**src/rtl/mem_wb_pkg.sv**
```systemverilog
// Shared types for the memory/writeback stage.
//   state_e     : FSM state encoding (IDLE, ACCESS, WB, RETIRE)
//   kind_e      : instruction kind after priority resolution
//   kind_encode : resolves overlapping kind flags, priority st > ld > call > wb
package mem_wb_pkg;

  typedef enum logic [1:0] {
    StIdle,
    StAccess,
    StWb,
    StRetire
  } state_e;

  typedef enum logic [2:0] {
    KIND_NONE,
    KIND_ST,
    KIND_LD,
    KIND_CALL,
    KIND_WB
  } kind_e;

  // Register written with the return address by a call.
  localparam int unsigned RA_REG_DEFAULT = 15;

  function automatic kind_e kind_encode(input logic is_ld, input logic is_st,
                                        input logic is_call, input logic is_wb);
    kind_e kind;
    if (is_st) begin
      kind = KIND_ST;
    end else if (is_ld) begin
      kind = KIND_LD;
    end else if (is_call) begin
      kind = KIND_CALL;
    end else if (is_wb) begin
      kind = KIND_WB;
    end else begin
      kind = KIND_NONE;
    end
    return kind;
  endfunction

endpackage

```
**src/rtl/wb_result_sel.sv**
```systemverilog
// Register-file write address/data select for the writeback stage.
// Ports:
//   kind_i       : resolved instruction kind (mem_wb_pkg::kind_e encoding)
//   rd_i         : captured destination register
//   load_data_i  : word returned by the data memory
//   npc_i        : captured next PC (return address for calls)
//   alu_result_i : captured ALU result
//   dr_addr_o    : register-file write address
//   wr_data_o    : register-file write data
module wb_result_sel
  import mem_wb_pkg::*;
#(
  parameter int unsigned DATA_W     = 32,
  parameter int unsigned REG_ADDR_W = 4,
  parameter int unsigned RA_REG     = RA_REG_DEFAULT
) (
  input  logic [2:0]            kind_i,
  input  logic [REG_ADDR_W-1:0] rd_i,
  input  logic [DATA_W-1:0]     load_data_i,
  input  logic [DATA_W-1:0]     npc_i,
  input  logic [DATA_W-1:0]     alu_result_i,
  output logic [REG_ADDR_W-1:0] dr_addr_o,
  output logic [DATA_W-1:0]     wr_data_o
);

  always_comb begin
    dr_addr_o = rd_i;
    wr_data_o = alu_result_i;
    if (kind_i == 3'(KIND_LD)) begin
      wr_data_o = load_data_i;
    end else if (kind_i == 3'(KIND_CALL)) begin
      dr_addr_o = REG_ADDR_W'(RA_REG);
      wr_data_o = npc_i;
    end
  end

endmodule

```
**src/rtl/mem_writeback_unit.sv**
```systemverilog
// Memory-access and register-writeback stage downstream of execute.
// Accepts one instruction at a time (inValid/inReady), performs an optional data-memory access
// over a variable-latency req/ack handshake, writes the register file for one cycle and pulses
// done on retirement. All outputs are registered.
// Ports:
//   clk, rstN                 : clock, synchronous active-low reset
//   inValid/inReady           : instruction handshake from execute
//   aluResult, storeData, npc : instruction operands (captured on accept)
//   rd, isLd/isSt/isCall/isWb : destination register and kind flags
//   dmemReq/We/Addr/Wdata     : data-memory request, held stable until ack
//   dmemRdata, dmemAck        : data-memory response
//   wrRegister/drAddr/writeRegData : register-file write port
//   done                      : one-cycle retire pulse
//   memErr                    : access aborted by timeout
// Optional feature: define MEM_TIMEOUT_EN to abort an ACCESS after MEM_TIMEOUT_CYCLES cycles
// without ack; otherwise ACCESS waits indefinitely and memErr is tied low.
module mem_writeback_unit
  import mem_wb_pkg::*;
#(
  parameter int unsigned DATA_W             = 32,
  parameter int unsigned REG_ADDR_W         = 4,
  parameter int unsigned RA_REG             = RA_REG_DEFAULT,
  parameter int unsigned MEM_TIMEOUT_CYCLES = 255
) (
  input  logic                  clk,
  input  logic                  rstN,
  input  logic                  inValid,
  output logic                  inReady,
  input  logic [DATA_W-1:0]     aluResult,
  input  logic [DATA_W-1:0]     storeData,
  input  logic [DATA_W-1:0]     npc,
  input  logic [REG_ADDR_W-1:0] rd,
  input  logic                  isLd,
  input  logic                  isSt,
  input  logic                  isCall,
  input  logic                  isWb,
  output logic                  dmemReq,
  output logic                  dmemWe,
  output logic [DATA_W-1:0]     dmemAddr,
  output logic [DATA_W-1:0]     dmemWdata,
  input  logic [DATA_W-1:0]     dmemRdata,
  input  logic                  dmemAck,
  output logic                  wrRegister,
  output logic [REG_ADDR_W-1:0] drAddr,
  output logic [DATA_W-1:0]     writeRegData,
  output logic                  done,
  output logic                  memErr
);

  state_e                state_q, state_d;
  kind_e                 kind_q, kind_d;
  logic [DATA_W-1:0]     alu_q, alu_d;
  logic [DATA_W-1:0]     store_q, store_d;
  logic [DATA_W-1:0]     npc_q, npc_d;
  logic [REG_ADDR_W-1:0] rd_q, rd_d;
  logic [DATA_W-1:0]     load_data_q, load_data_d;

  logic                  in_ready_q, in_ready_d;
  logic                  dmem_req_q, dmem_req_d;
  logic                  dmem_we_q, dmem_we_d;
  logic [DATA_W-1:0]     dmem_addr_q, dmem_addr_d;
  logic [DATA_W-1:0]     dmem_wdata_q, dmem_wdata_d;
  logic                  wr_register_q, wr_register_d;
  logic [REG_ADDR_W-1:0] dr_addr_q, dr_addr_d;
  logic [DATA_W-1:0]     write_reg_data_q, write_reg_data_d;
  logic                  done_q, done_d;

  logic [REG_ADDR_W-1:0] sel_addr;
  logic [DATA_W-1:0]     sel_data;

`ifdef MEM_TIMEOUT_EN
  localparam int unsigned CntW = $clog2(MEM_TIMEOUT_CYCLES + 1);
  logic [CntW-1:0] cnt_q, cnt_d;
  logic            mem_err_q, mem_err_d;
`else
  logic unused_timeout_cfg;
  assign unused_timeout_cfg = (MEM_TIMEOUT_CYCLES == 0);
`endif

  // Next-state and capture logic.
  always_comb begin
    state_d     = state_q;
    kind_d      = kind_q;
    alu_d       = alu_q;
    store_d     = store_q;
    npc_d       = npc_q;
    rd_d        = rd_q;
    load_data_d = load_data_q;
`ifdef MEM_TIMEOUT_EN
    cnt_d       = cnt_q;
    mem_err_d   = mem_err_q;
`endif
    unique case (state_q)
      StIdle: begin
        if (inValid && in_ready_q) begin
          kind_d  = kind_encode(isLd, isSt, isCall, isWb);
          alu_d   = aluResult;
          store_d = storeData;
          npc_d   = npc;
          rd_d    = rd;
`ifdef MEM_TIMEOUT_EN
          cnt_d     = '0;
          mem_err_d = 1'b0;
`endif
          unique case (kind_d)
            KIND_ST, KIND_LD:  state_d = StAccess;
            KIND_CALL, KIND_WB: state_d = StWb;
            default:           state_d = StRetire;
          endcase
        end
      end
      StAccess: begin
        // Ack takes precedence over a timeout expiring on the same edge.
        if (dmemAck) begin
          if (kind_q == KIND_LD) begin
            load_data_d = dmemRdata;
            state_d     = StWb;
          end else begin
            state_d = StRetire;
          end
        end
`ifdef MEM_TIMEOUT_EN
        else if (cnt_q == CntW'(MEM_TIMEOUT_CYCLES - 1)) begin
          state_d   = StRetire;
          mem_err_d = 1'b1;
        end else begin
          cnt_d = cnt_q + 1'b1;
        end
`endif
      end
      StWb:     state_d = StRetire;
      StRetire: state_d = StIdle;
      default:  state_d = StIdle;
    endcase
  end

  wb_result_sel #(
    .DATA_W     (DATA_W),
    .REG_ADDR_W (REG_ADDR_W),
    .RA_REG     (RA_REG)
  ) u_wb_result_sel (
    .kind_i       (kind_d),
    .rd_i         (rd_d),
    .load_data_i  (load_data_d),
    .npc_i        (npc_d),
    .alu_result_i (alu_d),
    .dr_addr_o    (sel_addr),
    .wr_data_o    (sel_data)
  );

  // Outputs are decoded from the next state so they appear registered in that state.
  always_comb begin
    in_ready_d       = (state_d == StIdle);
    dmem_req_d       = (state_d == StAccess);
    dmem_we_d        = dmem_req_d && (kind_d == KIND_ST);
    dmem_addr_d      = dmem_req_d ? {alu_d[DATA_W-1:2], 2'b00} : '0;
    dmem_wdata_d     = dmem_req_d ? store_d : '0;
    wr_register_d    = (state_d == StWb);
    dr_addr_d        = wr_register_d ? sel_addr : '0;
    write_reg_data_d = wr_register_d ? sel_data : '0;
    done_d           = (state_d == StRetire);
  end

  always_ff @(posedge clk) begin
    if (!rstN) begin
      state_q          <= StIdle;
      kind_q           <= KIND_NONE;
      alu_q            <= '0;
      store_q          <= '0;
      npc_q            <= '0;
      rd_q             <= '0;
      load_data_q      <= '0;
      in_ready_q       <= 1'b1;
      dmem_req_q       <= 1'b0;
      dmem_we_q        <= 1'b0;
      dmem_addr_q      <= '0;
      dmem_wdata_q     <= '0;
      wr_register_q    <= 1'b0;
      dr_addr_q        <= '0;
      write_reg_data_q <= '0;
      done_q           <= 1'b0;
`ifdef MEM_TIMEOUT_EN
      cnt_q            <= '0;
      mem_err_q        <= 1'b0;
`endif
    end else begin
      state_q          <= state_d;
      kind_q           <= kind_d;
      alu_q            <= alu_d;
      store_q          <= store_d;
      npc_q            <= npc_d;
      rd_q             <= rd_d;
      load_data_q      <= load_data_d;
      in_ready_q       <= in_ready_d;
      dmem_req_q       <= dmem_req_d;
      dmem_we_q        <= dmem_we_d;
      dmem_addr_q      <= dmem_addr_d;
      dmem_wdata_q     <= dmem_wdata_d;
      wr_register_q    <= wr_register_d;
      dr_addr_q        <= dr_addr_d;
      write_reg_data_q <= write_reg_data_d;
      done_q           <= done_d;
`ifdef MEM_TIMEOUT_EN
      cnt_q            <= cnt_d;
      mem_err_q        <= mem_err_d;
`endif
    end
  end

  assign inReady      = in_ready_q;
  assign dmemReq      = dmem_req_q;
  assign dmemWe       = dmem_we_q;
  assign dmemAddr     = dmem_addr_q;
  assign dmemWdata    = dmem_wdata_q;
  assign wrRegister   = wr_register_q;
  assign drAddr       = dr_addr_q;
  assign writeRegData = write_reg_data_q;
  assign done         = done_q;
`ifdef MEM_TIMEOUT_EN
  assign memErr       = mem_err_q;
`else
  assign memErr       = 1'b0;
`endif

endmodule

```
**config.mk**
```make
export PLATFORM = ihp-sg13g2
export DESIGN_NAME = mem_writeback_unit
export DESIGN_NICKNAME = d
export VERILOG_FILES = /design/src/rtl/mem_wb_pkg.sv /design/src/rtl/wb_result_sel.sv /design/src/rtl/mem_writeback_unit.sv
export SDC_FILE = /design/constraint.sdc
export NUM_CORES = 1
export LEC_CHECK = 0
export BUFFER_PORTS_ARGS = -buffer_cell sg13g2_buf_2
export CAP_MARGIN = 20
export CORE_UTILIZATION = 42
export DETAILED_ROUTE_END_ITERATION = 8
export GPL_ROUTABILITY_DRIVEN = 0
export PLACE_DENSITY_LB_ADDON = 0.08
export SYNTH_ARGS = -nofsm -noshare
export SYNTH_HDL_FRONTEND = slang
export SYNTH_HIERARCHICAL = 1
export SYNTH_SLANG_ARGS = --single-unit
```
**constraint.sdc**
```tcl
create_clock -name clk -period 3.5 [get_ports clk]
set_input_delay 0.175 -clock clk [delete_from_list [all_inputs] [get_ports clk]]
set_output_delay 0.175 -clock clk [all_outputs]
set_load 0.01 [all_outputs]
```
==> results of run 1 <==
==> sequential cells by signal, summed over array words and instances (netlist names) <==
register / cells
alu_q: 32
dmemWdata: 32
load_data_q: 32
npc_q: 32
store_q: 32
writeRegData: 32
dmemAddr: 30
drAddr: 4
rd_q: 4
kind_q: 3
state_q: 2
dmemReq: 1
dmemWe: 1
done: 1
inReady: 1
wrRegister: 1
==> layout make-up <==
class | count | area, um2
clock buffers | 41 | 1664
fillers | 2444 | 20910
inverters | 8 | 45.36
multi-input cells | 468 | 6247
flip-flops and latches | 240 | 11760
tie cells | 243 | 1764
repair buffers | 315 | 2725
==> kinds of logic (layout without fill, tap and decap cells) <==
group,after synthesis,in the layout
and+or+nand+nor,259,259
DFF,240,240
muxes,198,198
buffers and inverters,65,364
AOI/OAI and AO/OA,11,11
other,2,243
==> final timing paths <==
path                                     end  cells after the start  slack, ns                   from
setup reg to reg  writeRegData[4]$_SDFF_PN0_                     10       1.28  state_q[0]$_SDFF_PN0_
hold reg to reg      dmemWdata[8]$_SDFF_PN0_                      2       0.38  store_q[8]$_SDFF_PN0_
hold / removal          kind_q[0]$_SDFF_PN0_                      3       0.16                   rstN
setup / recovery  writeRegData[4]$_SDFF_PN0_                     10       1.28  state_q[0]$_SDFF_PN0_
==> power groups by stage <==
stage | sequential, mW | combinational [mW] | clock (mW)
2_1_floorplan | 4.13 | 0.944 | 0
3_3_place_gp | 4.12 | 1.07 | 0
3_5_place_dp | 4.13 | 1.08 | 0
4_1_cts | 4.10 | 1.08 | 2.35
5_1_grt | 4.11 | 1.18 | 2.46
6_report | 4.09 | 1.06 | 2.31
==> metrics by stage <==
stage | std cells | area [um2] | total power, mW | utilization [%] | hold slack [ns]
floorplan | 1016 | 20900 | 5.074 | - | 0.3404
global placement | 1274 | 22540 | 5.197 | 49.96 | 0.3755
detailed placement | 1274 | 22540 | 5.202 | 49.96 | 0.3759
CTS | 1315 | 24200 | 7.527 | 53.65 | 0.1385
global route | 1315 | 24200 | 7.742 | 53.65 | 0.1310
finish | 1315 | 24200 | 7.464 | 53.65 | 0.1607
==> per-layer routing <==
metal,up-vias,global-route usage [%]
Metal1,3609,-
Metal2,2697,18.41
Metal3,20,12.73
Metal4,0,0
Metal5,-,0
==> tightest hold or removal path, cell delays in order <==
cell,delay [ns]
sg13g2_buf_2,0.08
sg13g2_inv_1,0.10
sg13g2_nor2_1,0.06
==> layout by cell type (no fill, tap or decap), drive strengths merged <==
| cell type | Yosys | routed |
|---|---|---|
| a21o | 4 | 4 |
| a21oi | 5 | 5 |
| a221oi | 1 | 1 |
| and2 | 200 | 200 |
| and3 | 37 | 37 |
| and4 | 1 | 1 |
| buf | 57 | 356 |
| dfrbpq | 240 | 240 |
| inv | 8 | 8 |
| mux2 | 198 | 198 |
| nand2b | 5 | 5 |
| nand3 | 1 | 1 |
| nand3b | 4 | 4 |
| nor2 | 4 | 4 |
| nor2b | 6 | 6 |
| nor4 | 1 | 1 |
| o21ai | 1 | 1 |
| tiehi | 1 | 240 |
| tielo | 1 | 3 |
==> metrics.md, run 1 <==
| Metric | Value |
|---|---|
| Result of the run | `complete, no violations` |
| Portion of the clock cycle consumed by the worst path in the final layout | `63.48%` |
| Final Max Slew Viols | `0` |
| Basic-gate share of the synthesized area counting and, or, nand and nor cells | `13.15%` |
| WL/cell | `27.34 um` |
| Cell with the biggest individual delay on the critical path | `sg13g2_buf_1` |
| Mapped Avg Cell Area | `24.72 um2` |
| Inserted tap cell count | `0` |
| Clock input transition at the sequential cells of the worst setup and hold paths | `0.02 ns` |
| Final worst slack | `1.278 ns` |
| Maximum ir drop on the vdd rail | `4.173 mV` |
| Classification of the worst setup path | `flop to flop` |
| H-tree levels | `3` |
| Setup WS pre-CTS | `1.203 ns` |
| Drt initial violations | `188` |
| Combinational Power Share | `14.2%` |
| Buffers inserted during post-CTS setup optimization | `0` |
| Count of buffer and inverter cells on the critical path | `4` |
| Clock latency at the later pin of the worst-skew pair | `0.29 ns` |
| Pins over their fanout limit | `0` |
| Worst rel slew slack | `77.18%` |
| Static power due to leakage | `1455 nW` |
| Most numerous cell in the Yosys netlist | `sg13g2_dfrbpq_1` |
| Top routing layer in use | `Metal4` |
| Most used DFF post-synth | `sg13g2_dfrbpq_1` |
| Input/output buffers | `242` |
| Via count of the first global-routing pass | `7171` |
| Number of hold violations in the final report | `0` |
| Sequential fraction of design power | `54.8%` |
| Net count, final | `1455` |
| Die X | `248.6 um` |
| First-pass GRT wire length | `53.32 mm` |
| Global-route usage over all layers | `7.652%` |
| Post-CTS resize count | `0` |
| DR vias | `6326` |
| Final routed DRC violation total | `0` |
| Initial Util | `42.46%` |
| Share of the synthesized area in compound gates (AO/OA/AOI/OAI) | `0.6820%` |
| Net switching power | `1.338 mW` |
| Via count normalized by instance count | `4.811` |
| Number of detailed-routing iterations run before antenna repair | `4` |
| Portion of total power attributed to the clock network | `31.0%` |
| Total CTS buffers | `39` |
| Sequential cell area fraction in the yosys report | `61.38%` |
| Die footprint | `0.06178 mm2` |
| Estimated wirelength of the detail-placed design | `28.59 mm` |
| Top-level I/O count | `246` |
| Biggest area contributors in the synthesized netlist | `sg13g2_dfrbpq_1 (61%), sg13g2_mux2_1 (18%), sg13g2_and2_1 (9.4%)` |
| Cell-internal power | `6.125 mW` |
| Unrepaired setup endpoints after global routing | `false` |
| Shortest period the worst path allows | `2.222 ns` |
| Routed Metal3 length | `16.45 mm` |
| Clock tree from TritonCTS | `built` |
| Master cell of the clock root buffer | `sg13g2_buf_8` |
| Pin slew with the least headroom to its limit | `0.5721 ns` |
| Worst Skew | `0.007850 ns` |
| Synthesized-area fraction occupied by xor and xnor cells | `0%` |
| Switching Share | `17.93%` |
| Final-report setup violation count | `0` |
| Core Box Area | `0.04511 mm2` |
| Total length of routed wires | `35.95 mm` |
| Data arrival time of the critical path | `2.39 ns` |
| Cell Pwr Density | `308.4 mW/mm2` |
| Cell area after technology mapping | `0.01915 mm2` |
| Register bit count reported by yosys | `240` |
| Slowest cell delay on critical path | `0.29 ns` |
| Most frequent cells after synthesis | `sg13g2_dfrbpq_1 (240), sg13g2_and2_1 (199), sg13g2_mux2_1 (195)` |
| F_max | `450.1 MHz` |
| Largest net degree at the start of global routing | `9` |
| CTS Hold Buffers Added | `0` |
| Main combinational cell family by area after synthesis | `multiplexers` |
| Fraction of synthesized area in multiplexers | `18.78%` |
| Data required time of the critical path | `3.67 ns` |
| Critical Path Start Type | `flop` |
| Count of mapped cells out of synthesis | `775` |
| Crit path top cell by count | `sg13g2_buf_1` |
| Share of the synthesized area in the top cell type | `61.38%` |
| Bufs on Longest Clock Path | `3` |
| Metal2 routed wirelength after detailed routing | `19.35 mm` |
| Clock Sink Count | `240` |
| Endpoint type of the worst setup path | `flop` |
| Grt total ovfl | `0` |
| Hold Crit Class | `primary input to flop` |
| Distinct cell type count after synthesis | `29` |
| Floorplan die height | `248.6 um` |
| Antenna Nets Post-Route | `0` |
| Detail Route Metal4 WL | `154 um` |
| Antenna violations before repair | `0` |
| Number of violations of the max-capacitance limit | `0` |
| Cell class contributing the biggest share of worst-path delay | `buffers and inverters` |
| Cell Rows | `56` |
| Biggest area consumer among synthesized cells | `sg13g2_dfrbpq_1` |
| Maximum fanout count along the critical path | `8` |
| Crit path cell chain | `nor2_2, and2_1, buf_1, a21oi_2, inv_1, buf_1, buf_1, mux2_1, mux2_1, and3_1` |
| Ys Warns | `4` |
| Final antenna diode count | `0` |
| Synth-to-layout area growth | `26.35%` |
| Setup_tns | `0 ns` |
| Share of layout cells above drive strength 1 | `22.43%` |
(Power assumes the default switching activity.)
==> inputs of run 2 (changes only) <==
==> constraint.sdc (replaced) <==
create_clock -name clk -period 2.2 [get_ports clk]
set_input_delay 0.11 -clock clk [delete_from_list [all_inputs] [get_ports clk]]
set_output_delay 0.11 -clock clk [all_outputs]
set_load 0.01 [all_outputs]
==> run 2 against run 1 <==
  * Routed wire length fell by 0.23%
  * Critical path depth shrank 2
  * Largest power group unchanged
  * Worst hold slack got worse by 0.12 ns
  * Non-clock buffer count stayed put
  * Count of clock-buffer cells in the layout did not move
  * Critical path type unchanged
  * Sequential power rose by 59%
  * First-iteration DRC count decreased by 18%
==> metrics.md, run 2 (synthesis gave the netlist of run 1 again) <==
| Metric | Value |
|---|---|
| Maximum ir drop on the vdd rail | `5.105 mV (+22%)` |
| DR vias | `6257 (-1.1%)` |
| Most common cell after layout, fill and taps aside | `sg13g2_buf_2` |
| Classification of the worst setup path | `flop to flop` |
| Estimated wirelength of the detail-placed design | `28.56 mm (-0.10%)` |
| Reg2reg start | `state_q[0]$_SDFF_PN0_` |
| Worst rel slew slack | `87.41% (+10 points)` |
| Cells on worst reg2reg path | `8 (-2)` |
| Crit Reg-Reg Endpoint | `store_q[16]$_SDFF_PN0_` |
| Total length of routed wires | `35.87 mm (-0.23%)` |
| WL/cell | `27.28 um (-0.23%)` |
| Cell Rows | `56 (unchanged)` |
| Detail Route Metal4 WL | `257 um (+67%)` |
| Cell with the biggest individual delay on the critical path | `sg13g2_buf_1` |
| Hold Crit Class | `primary input to flop` |
| First-pass GRT wire length | `52.89 mm (-0.80%)` |
| Final-report setup violation count | `0 (unchanged)` |
| Routed Metal3 length | `15.97 mm (-2.9%)` |
| Final routed DRC violation total | `0 (unchanged)` |
| Unrepaired setup endpoints after global routing | `false` |
| Static power due to leakage | `1449 nW (-0.41%)` |
| Number of cells in the finished layout apart from fillers | `1315 (unchanged)` |
| Crit path cell chain | `nor2_2, and2_1, buf_2, buf_1, buf_2, buf_1, mux2_1, and2_1` |
| Endpoint type of the worst setup path | `flop` |
| Global-route usage over all layers | `7.571% (-0.081 points)` |
| Final Max Slew Viols | `0 (unchanged)` |
| Worst Skew | `0.007162 ns (-0.0006879 ns)` |
| Critical Path Start Type | `flop` |
| Master cell of the clock root buffer | `sg13g2_buf_8` |
| Input/output buffers | `242 (unchanged)` |
| F_max | `578.4 MHz (+29%)` |
| Minimum setup slack among reg-to-reg paths | `0.47 ns (-0.81 ns)` |
| Inserted tap cell count | `0 (unchanged)` |
| Via count of the first global-routing pass | `7030 (-2.0%)` |
| Setup_tns | `0 ns (unchanged)` |
| Drt initial violations | `154 (-18%)` |
| Metal2 routed wirelength after detailed routing | `19.64 mm (+1.5%)` |
| Cell Pwr Density | `490.3 mW/mm2 (+59%)` |
| Pins over their fanout limit | `0 (unchanged)` |
| Clock Sink Count | `240 (unchanged)` |
| H-tree levels | `3 (unchanged)` |
| Final antenna diode count | `0 (unchanged)` |
| Data required time of the critical path | `2.37 ns (-1.30 ns)` |
| Worst setup path endpoint | `store_q[16]$_SDFF_PN0_` |
| Result of the run | `complete, no violations` |
| Synth-to-layout area growth | `26.61%` |
| Hold-critical path depth | `2 (-1)` |
| CTS Hold Buffers Added | `0 (unchanged)` |
| Shortest period the worst path allows | `1.729 ns (-0.4929 ns)` |
| Antenna violations before repair | `0 (unchanged)` |
| CP startpoint | `state_q[0]$_SDFF_PN0_` |
| Clock input transition at the sequential cells of the worst setup and hold paths | `0.03 ns (about the same)` |
| Number of hold violations in the final report | `0 (unchanged)` |
| Clock latency at the later pin of the worst-skew pair | `0.29 ns (about the same)` |
| Share of layout cells above drive strength 1 | `23.42% (+0.99 points)` |
| Antenna Nets Post-Route | `0 (unchanged)` |
| Die footprint | `0.06178 mm2 (unchanged)` |
| Bufs on Longest Clock Path | `3 (unchanged)` |
| Buffers inserted during post-CTS setup optimization | `0 (unchanged)` |
| Post-CTS resize count | `0 (unchanged)` |
| Number of violations of the max-capacitance limit | `0 (unchanged)` |
| Die X | `248.6 um (unchanged)` |
| Pin slew with the least headroom to its limit | `0.3157 ns (-0.2564 ns)` |
| Floorplan die height | `248.6 um (unchanged)` |
| Number of detailed-routing iterations run before antenna repair | `4 (unchanged)` |
| Total CTS buffers | `39 (unchanged)` |
| Placed cell count | `1274 (unchanged)` |
| Slowest cell delay on critical path | `0.24 ns (-0.05 ns)` |
| Initial Util | `42.46% (unchanged)` |
| Most used cells in the layout excluding fill and tap cells | `sg13g2_buf_2 (252), sg13g2_dfrbpq_1 (240), sg13g2_tiehi (240), sg13g2_and2_1 (199), sg13g2_mux2_1 (195)` |
| Maximum fanout count along the critical path | `8 (unchanged)` |
| Data arrival time of the critical path | `1.90 ns (-0.49 ns)` |
| Largest net degree at the start of global routing | `9 (unchanged)` |
| Via count normalized by instance count | `4.758 (-1.1%)` |
| Clock tree from TritonCTS | `built` |
| Portion of the clock cycle consumed by the worst path in the final layout | `78.59% (+15 points)` |
| Net count, final | `1455 (unchanged)` |
| Top-level I/O count | `246 (unchanged)` |
| Grt total ovfl | `0 (unchanged)` |
| Core Box Area | `0.04511 mm2 (unchanged)` |
==> run 2: cell types whose count changed in the layout (fill, tap and decap cells not counted) <==
cell          before  now
sg13g2_buf_8       9   10
sg13g2_buf_4       0    2
sg13g2_buf_2     242  252
sg13g2_buf_1      73   60
==> run 2: worst min-delay path by stage <==
stage / slack [ns] / to / from
final: 0.04 / alu_q[24]$_SDFF_PN0_ / rstN
after global routing: 0.02 / alu_q[24]$_SDFF_PN0_ / rstN
after detailed placement: 0.34 / dmemWdata[27] / dmemWdata[27]$_SDFF_PN0_
after global placement: 0.34 / dmemWdata[6] / dmemWdata[6]$_SDFF_PN0_
after floorplan: 0.28 / dmemAddr[10] / dmemAddr[10]$_SDFF_PN0_
after CTS: 0.02 / alu_q[24]$_SDFF_PN0_ / rstN
==> run 2: power breakdown <==
part           internal (mW)  switching (mW)  total, mW
combinational          0.915           0.796       1.71
sequential              6.44          0.0669       6.51
clock                   2.41            1.26       3.67
total                   9.77            2.12       11.9
==> run 2: cell type report <==
cell class                      count  area [um2]
Tie cell                          243        1764
Multi-Input combinational cell    468        6247
Timing Repair Buffer              315        2774
Clock buffer                       41        1664
Fill cell                        2484       20860
Sequential cell                   240       11760
Inverter                            8       45.36
==> run 2: critical path, delay by kind of cell, from the launching register on <==
kind / cells / cell delay [ns]
AND/OR/NAND/NOR: 3 / 0.38
multiplexers: 1 / 0.23
buffers and inverters: 4 / 0.78
flip-flops: 1 / 0.22
==> run 2: routing by layer <==
| metal | up-vias | track usage (%) | share of wire (%) |
|---|---|---|---|
| Metal4 | 0 | 0 | 0.72 |
| Metal3 | 23 | 12.30 | 45 |
| Metal5 | - | 0 | 0 |
| Metal1 | 3616 | - | - |
| Metal2 | 2618 | 18.59 | 55 |
==> run 2: per-stage QoR <==
stage                     setup slack (ns)  hold WS (ns)  util (%)  total power, mW  instance area [um2]
after floorplan                     0.7874        0.2773         -            8.073                20900
after global placement              0.4945        0.3387     50.07            8.291                22590
after detailed placement            0.4662        0.3381     50.07            8.298                22590
after CTS                           0.4309       0.01862     53.76            12.01                24250
after global routing                0.3241       0.01963     53.76            12.33                24250
final                               0.4711       0.04229     53.76            11.89                24250
==> inputs of run 3 (changes only) <==
--- a/config.mk
+++ b/config.mk
@@ -5,6 +5,7 @@
 export SDC_FILE = /design/constraint.sdc
 export NUM_CORES = 1
 export LEC_CHECK = 0
+export ABC_AREA = 1
 export BUFFER_PORTS_ARGS = -buffer_cell sg13g2_buf_2
 export CAP_MARGIN = 20
 export CORE_UTILIZATION = 42
==> constraint.sdc (replaced) <==
create_clock -name clk -period 1.6 [get_ports clk]
set_input_delay 0.08 -clock clk [delete_from_list [all_inputs] [get_ports clk]]
set_output_delay 0.08 -clock clk [all_outputs]
set_load 0.01 [all_outputs]
==> run 3 against run 2 <==
  * Area after synthesis rose by 0.19%
  * Count of clock-buffer cells in the layout did not move
  * Global-route usage rose by 0.84 points
  * Worst hold slack got worse by 0.017 ns
  * Synthesized cell count rose by 42%
  * Utilization rose by 1.9 points
  * Sequential cell count did not move
  * Clock power rose by 38%
  * Non-clock buffer count rose by 78
  * Total power rose by 55%
  * Critical path type unchanged
  * Critical endpoint is now writeRegData[18]$_SDFF_PN0_
==> metrics.md, run 3 <==
| Metric | Value |
|---|---|
| Biggest area contributors in the synthesized netlist | `sg13g2_dfrbpq_1 (61%), sg13g2_nand2b_1 (6.4%), sg13g2_o21ai_1 (6.2%)` |
| Register bit count reported by yosys | `240 (unchanged)` |
| Pins over their fanout limit | `0 (unchanged)` |
| Maximum fanout count along the critical path | `8 (unchanged)` |
| Biggest area consumer among synthesized cells | `sg13g2_dfrbpq_1` |
| Drt initial violations | `293 (+90%)` |
| Classification of the worst setup path | `flop to flop` |
| Die footprint | `0.06188 mm2 (+0.16%)` |
| Final-report setup violation count | `0 (unchanged)` |
| Inserted tap cell count | `0 (unchanged)` |
| Share of the synthesized area in the top cell type | `61.27% (-0.12 points)` |
| Unrepaired setup endpoints after global routing | `true` |
| Ys Warns | `4 (unchanged)` |
| Master cell of the clock root buffer | `sg13g2_buf_8` |
| Result of the run | `complete, no violations` |
| First-pass GRT wire length | `59.35 mm (+12%)` |
| Static power due to leakage | `1377 nW (-5.0%)` |
| Final worst slack | `0.1194 ns (-0.3517 ns)` |
| Total length of routed wires | `39.76 mm (+11%)` |
| Number of hold violations in the final report | `0 (unchanged)` |
| Total CTS buffers | `39 (unchanged)` |
| Input/output buffers | `242 (unchanged)` |
| DR vias | `7966 (+27%)` |
| Final antenna diode count | `0 (unchanged)` |
| Worst rel slew slack | `89.68% (+2.3 points)` |
| Antenna Nets Post-Route | `0 (unchanged)` |
| Largest net degree at the start of global routing | `9 (unchanged)` |
| Number of detailed-routing iterations run before antenna repair | `4 (unchanged)` |
| Synth-to-layout area growth | `30.94%` |
| WL/cell | `23.33 um (-14%)` |
| Antenna violations before repair | `0 (unchanged)` |
| Most used DFF post-synth | `sg13g2_dfrbpq_1` |
| Die X | `248.8 um (about the same)` |
| Endpoint type of the worst setup path | `flop` |
| Pin slew with the least headroom to its limit | `0.2588 ns (-0.05689 ns)` |
| Most common cell after layout, fill and taps aside | `sg13g2_buf_2` |
| Via count of the first global-routing pass | `8529 (+21%)` |
| Sequential cell area fraction in the yosys report | `61.27% (-0.12 points)` |
| Cell Rows | `56 (unchanged)` |
| Number of violations of the max-capacitance limit | `0 (unchanged)` |
| Floorplan die height | `248.8 um (about the same)` |
| Grt total ovfl | `0 (unchanged)` |
| Clock input transition at the sequential cells of the worst setup and hold paths | `0.02 ns (about the same)` |
| H-tree levels | `3 (unchanged)` |
| Total power consumption of the routed design | `18.43 mW (+55%)` |
| Count of mapped cells out of synthesis | `1099 (+42%)` |
| Via count normalized by instance count | `4.675 (-1.8%)` |
| Top-level I/O count | `246 (unchanged)` |
| Critical Path Start Type | `flop` |
| Clock Sink Count | `240 (unchanged)` |
| Share of layout cells above drive strength 1 | `22.83% (-0.59 points)` |
| Cell area after technology mapping | `0.01919 mm2 (+0.19%)` |
| Final routed DRC violation total | `0 (unchanged)` |
| Shortest period the worst path allows | `1.481 ns (-0.2483 ns)` |
| Net count, final | `1844 (+27%)` |
| Mapped Avg Cell Area | `17.46 um2 (-29%)` |
| Distinct cell type count after synthesis | `22 (-24%)` |
| Data required time of the critical path | `1.77 ns (-0.60 ns)` |
| Clock tree from TritonCTS | `built` |
| Core Box Area | `0.04511 mm2 (unchanged)` |
| Most used cells in the layout excluding fill and tap cells | `sg13g2_buf_2 (264), sg13g2_dfrbpq_1 (240), sg13g2_tiehi (240), sg13g2_nor2_1 (147), sg13g2_nand2b_1 (136)` |
| Estimated wirelength of the detail-placed design | `32.13 mm (+12%)` |
| Portion of the clock cycle consumed by the worst path in the final layout | `92.54% (+14 points)` |
| Final Max Slew Viols | `0 (unchanged)` |
| Most frequent cells after synthesis | `sg13g2_dfrbpq_1 (240), sg13g2_nor2_1 (147), sg13g2_nand2b_1 (136)` |
| Most numerous cell in the Yosys netlist | `sg13g2_dfrbpq_1` |
| Maximum ir drop on the vdd rail | `24.09 mV (+370%)` |
| Initial Util | `42.54% (+0.080 points)` |
| Worst Skew | `0.006338 ns (-0.0008241 ns)` |
| Clock latency at the later pin of the worst-skew pair | `0.29 ns (about the same)` |
| Setup WS pre-CTS | `0.006113 ns (-0.4601 ns)` |
| Cell Pwr Density | `733.3 mW/mm2 (+50%)` |
| Hold Crit Class | `primary input to flop` |
| Data arrival time of the critical path | `1.65 ns (-0.25 ns)` |
| Global-route usage over all layers | `8.410% (+0.84 points)` |
| F_max | `675.4 MHz (+17%)` |
| Bufs on Longest Clock Path | `3 (unchanged)` |
==> run 3: path summary, 6_finish.rpt <==
path | start | cells past startpoint | slack (ns) | to
worst max register to register | state_q[1]$_SDFF_PN0_ | 11 | 0.12 | writeRegData[18]$_SDFF_PN0_
worst min register to register | kind_q[2]$_SDFF_PN0_ | 2 | 0.32 | kind_q[2]$_SDFF_PN0_
worst max-delay path | state_q[1]$_SDFF_PN0_ | 11 | 0.12 | writeRegData[18]$_SDFF_PN0_
worst min-delay path | npc[12] | 3 | 0.03 | npc_q[12]$_SDFF_PN0_
==> run 3: critical path, stage by stage, from the launching register on <==
cell,delay [ns]
sg13g2_dfrbpq_1,0.19
sg13g2_inv_4,0.03
sg13g2_nand2_2,0.05
sg13g2_nor2_2,0.13
sg13g2_buf_1,0.19
sg13g2_nand2_1,0.08
sg13g2_nand2_1,0.07
sg13g2_nand2_1,0.09
sg13g2_nor2_2,0.17
sg13g2_buf_8,0.14
sg13g2_buf_1,0.12
sg13g2_and2_1,0.10
==> run 3: logic make-up after synthesis <==
kind of cell	Yosys count	synth area share, %
AND/OR/NAND/NOR	535	23.76
AO/OA/AOI/OAI	137	6.476
buffers and inverters	185	8.424
other	2	0.07564
flip-flops	240	61.27
==> run 3: final cells by class <==
cell class              count  area [um2]
repair buffers            393        3505
clock buffers              41        1664
multi-input cells         672        5802
flip-flops and latches    240       11760
tie cells                 243        1764
inverters                 115       636.9
fillers                  2608       19980
==> run 3: timing repair <==
| action | in CTS | in global routing |
|---|---|---|
| setup endpoints to repair | 1 | 38 |
| setup buffers | 1 | 16 |
| hold endpoints to repair | 5 | 1 |
| hold buffers | 3 | 1 |
| pin swaps | 0 | 8 |
| resized for setup | 0 | 10 |
==> run 3: metal layers <==
metal | GRT usage (%) | wire length (um) | share of wire (%)
Metal2 | 21.15 | 22170 | 56
Metal3 | 13.27 | 17150 | 43
Metal4 | 0 | 439 | 1.1
Metal5 | 0 | 0 | 0
==> run 3: stage by stage <==
stage                     cell area [um2]  hold slack, ns  std cells  util, %  setup TNS (ns)
final                               25130         0.02562       1704    55.70               0
after global placement              23220          0.2761       1642    51.46               0
after floorplan                     20940          0.1777       1340        -               0
after global routing                25130        0.004126       1704    55.70        -0.01843
after CTS                           24940       0.0004907       1687    55.29               0
after detailed placement            23220          0.2826       1642    51.46               0
==> run 3: power by group <==
part	internal [mW]	switching [mW]
sequential	9.55	0.175
combinational	1.43	2.22
clock	3.31	1.74
total	14.3	4.14
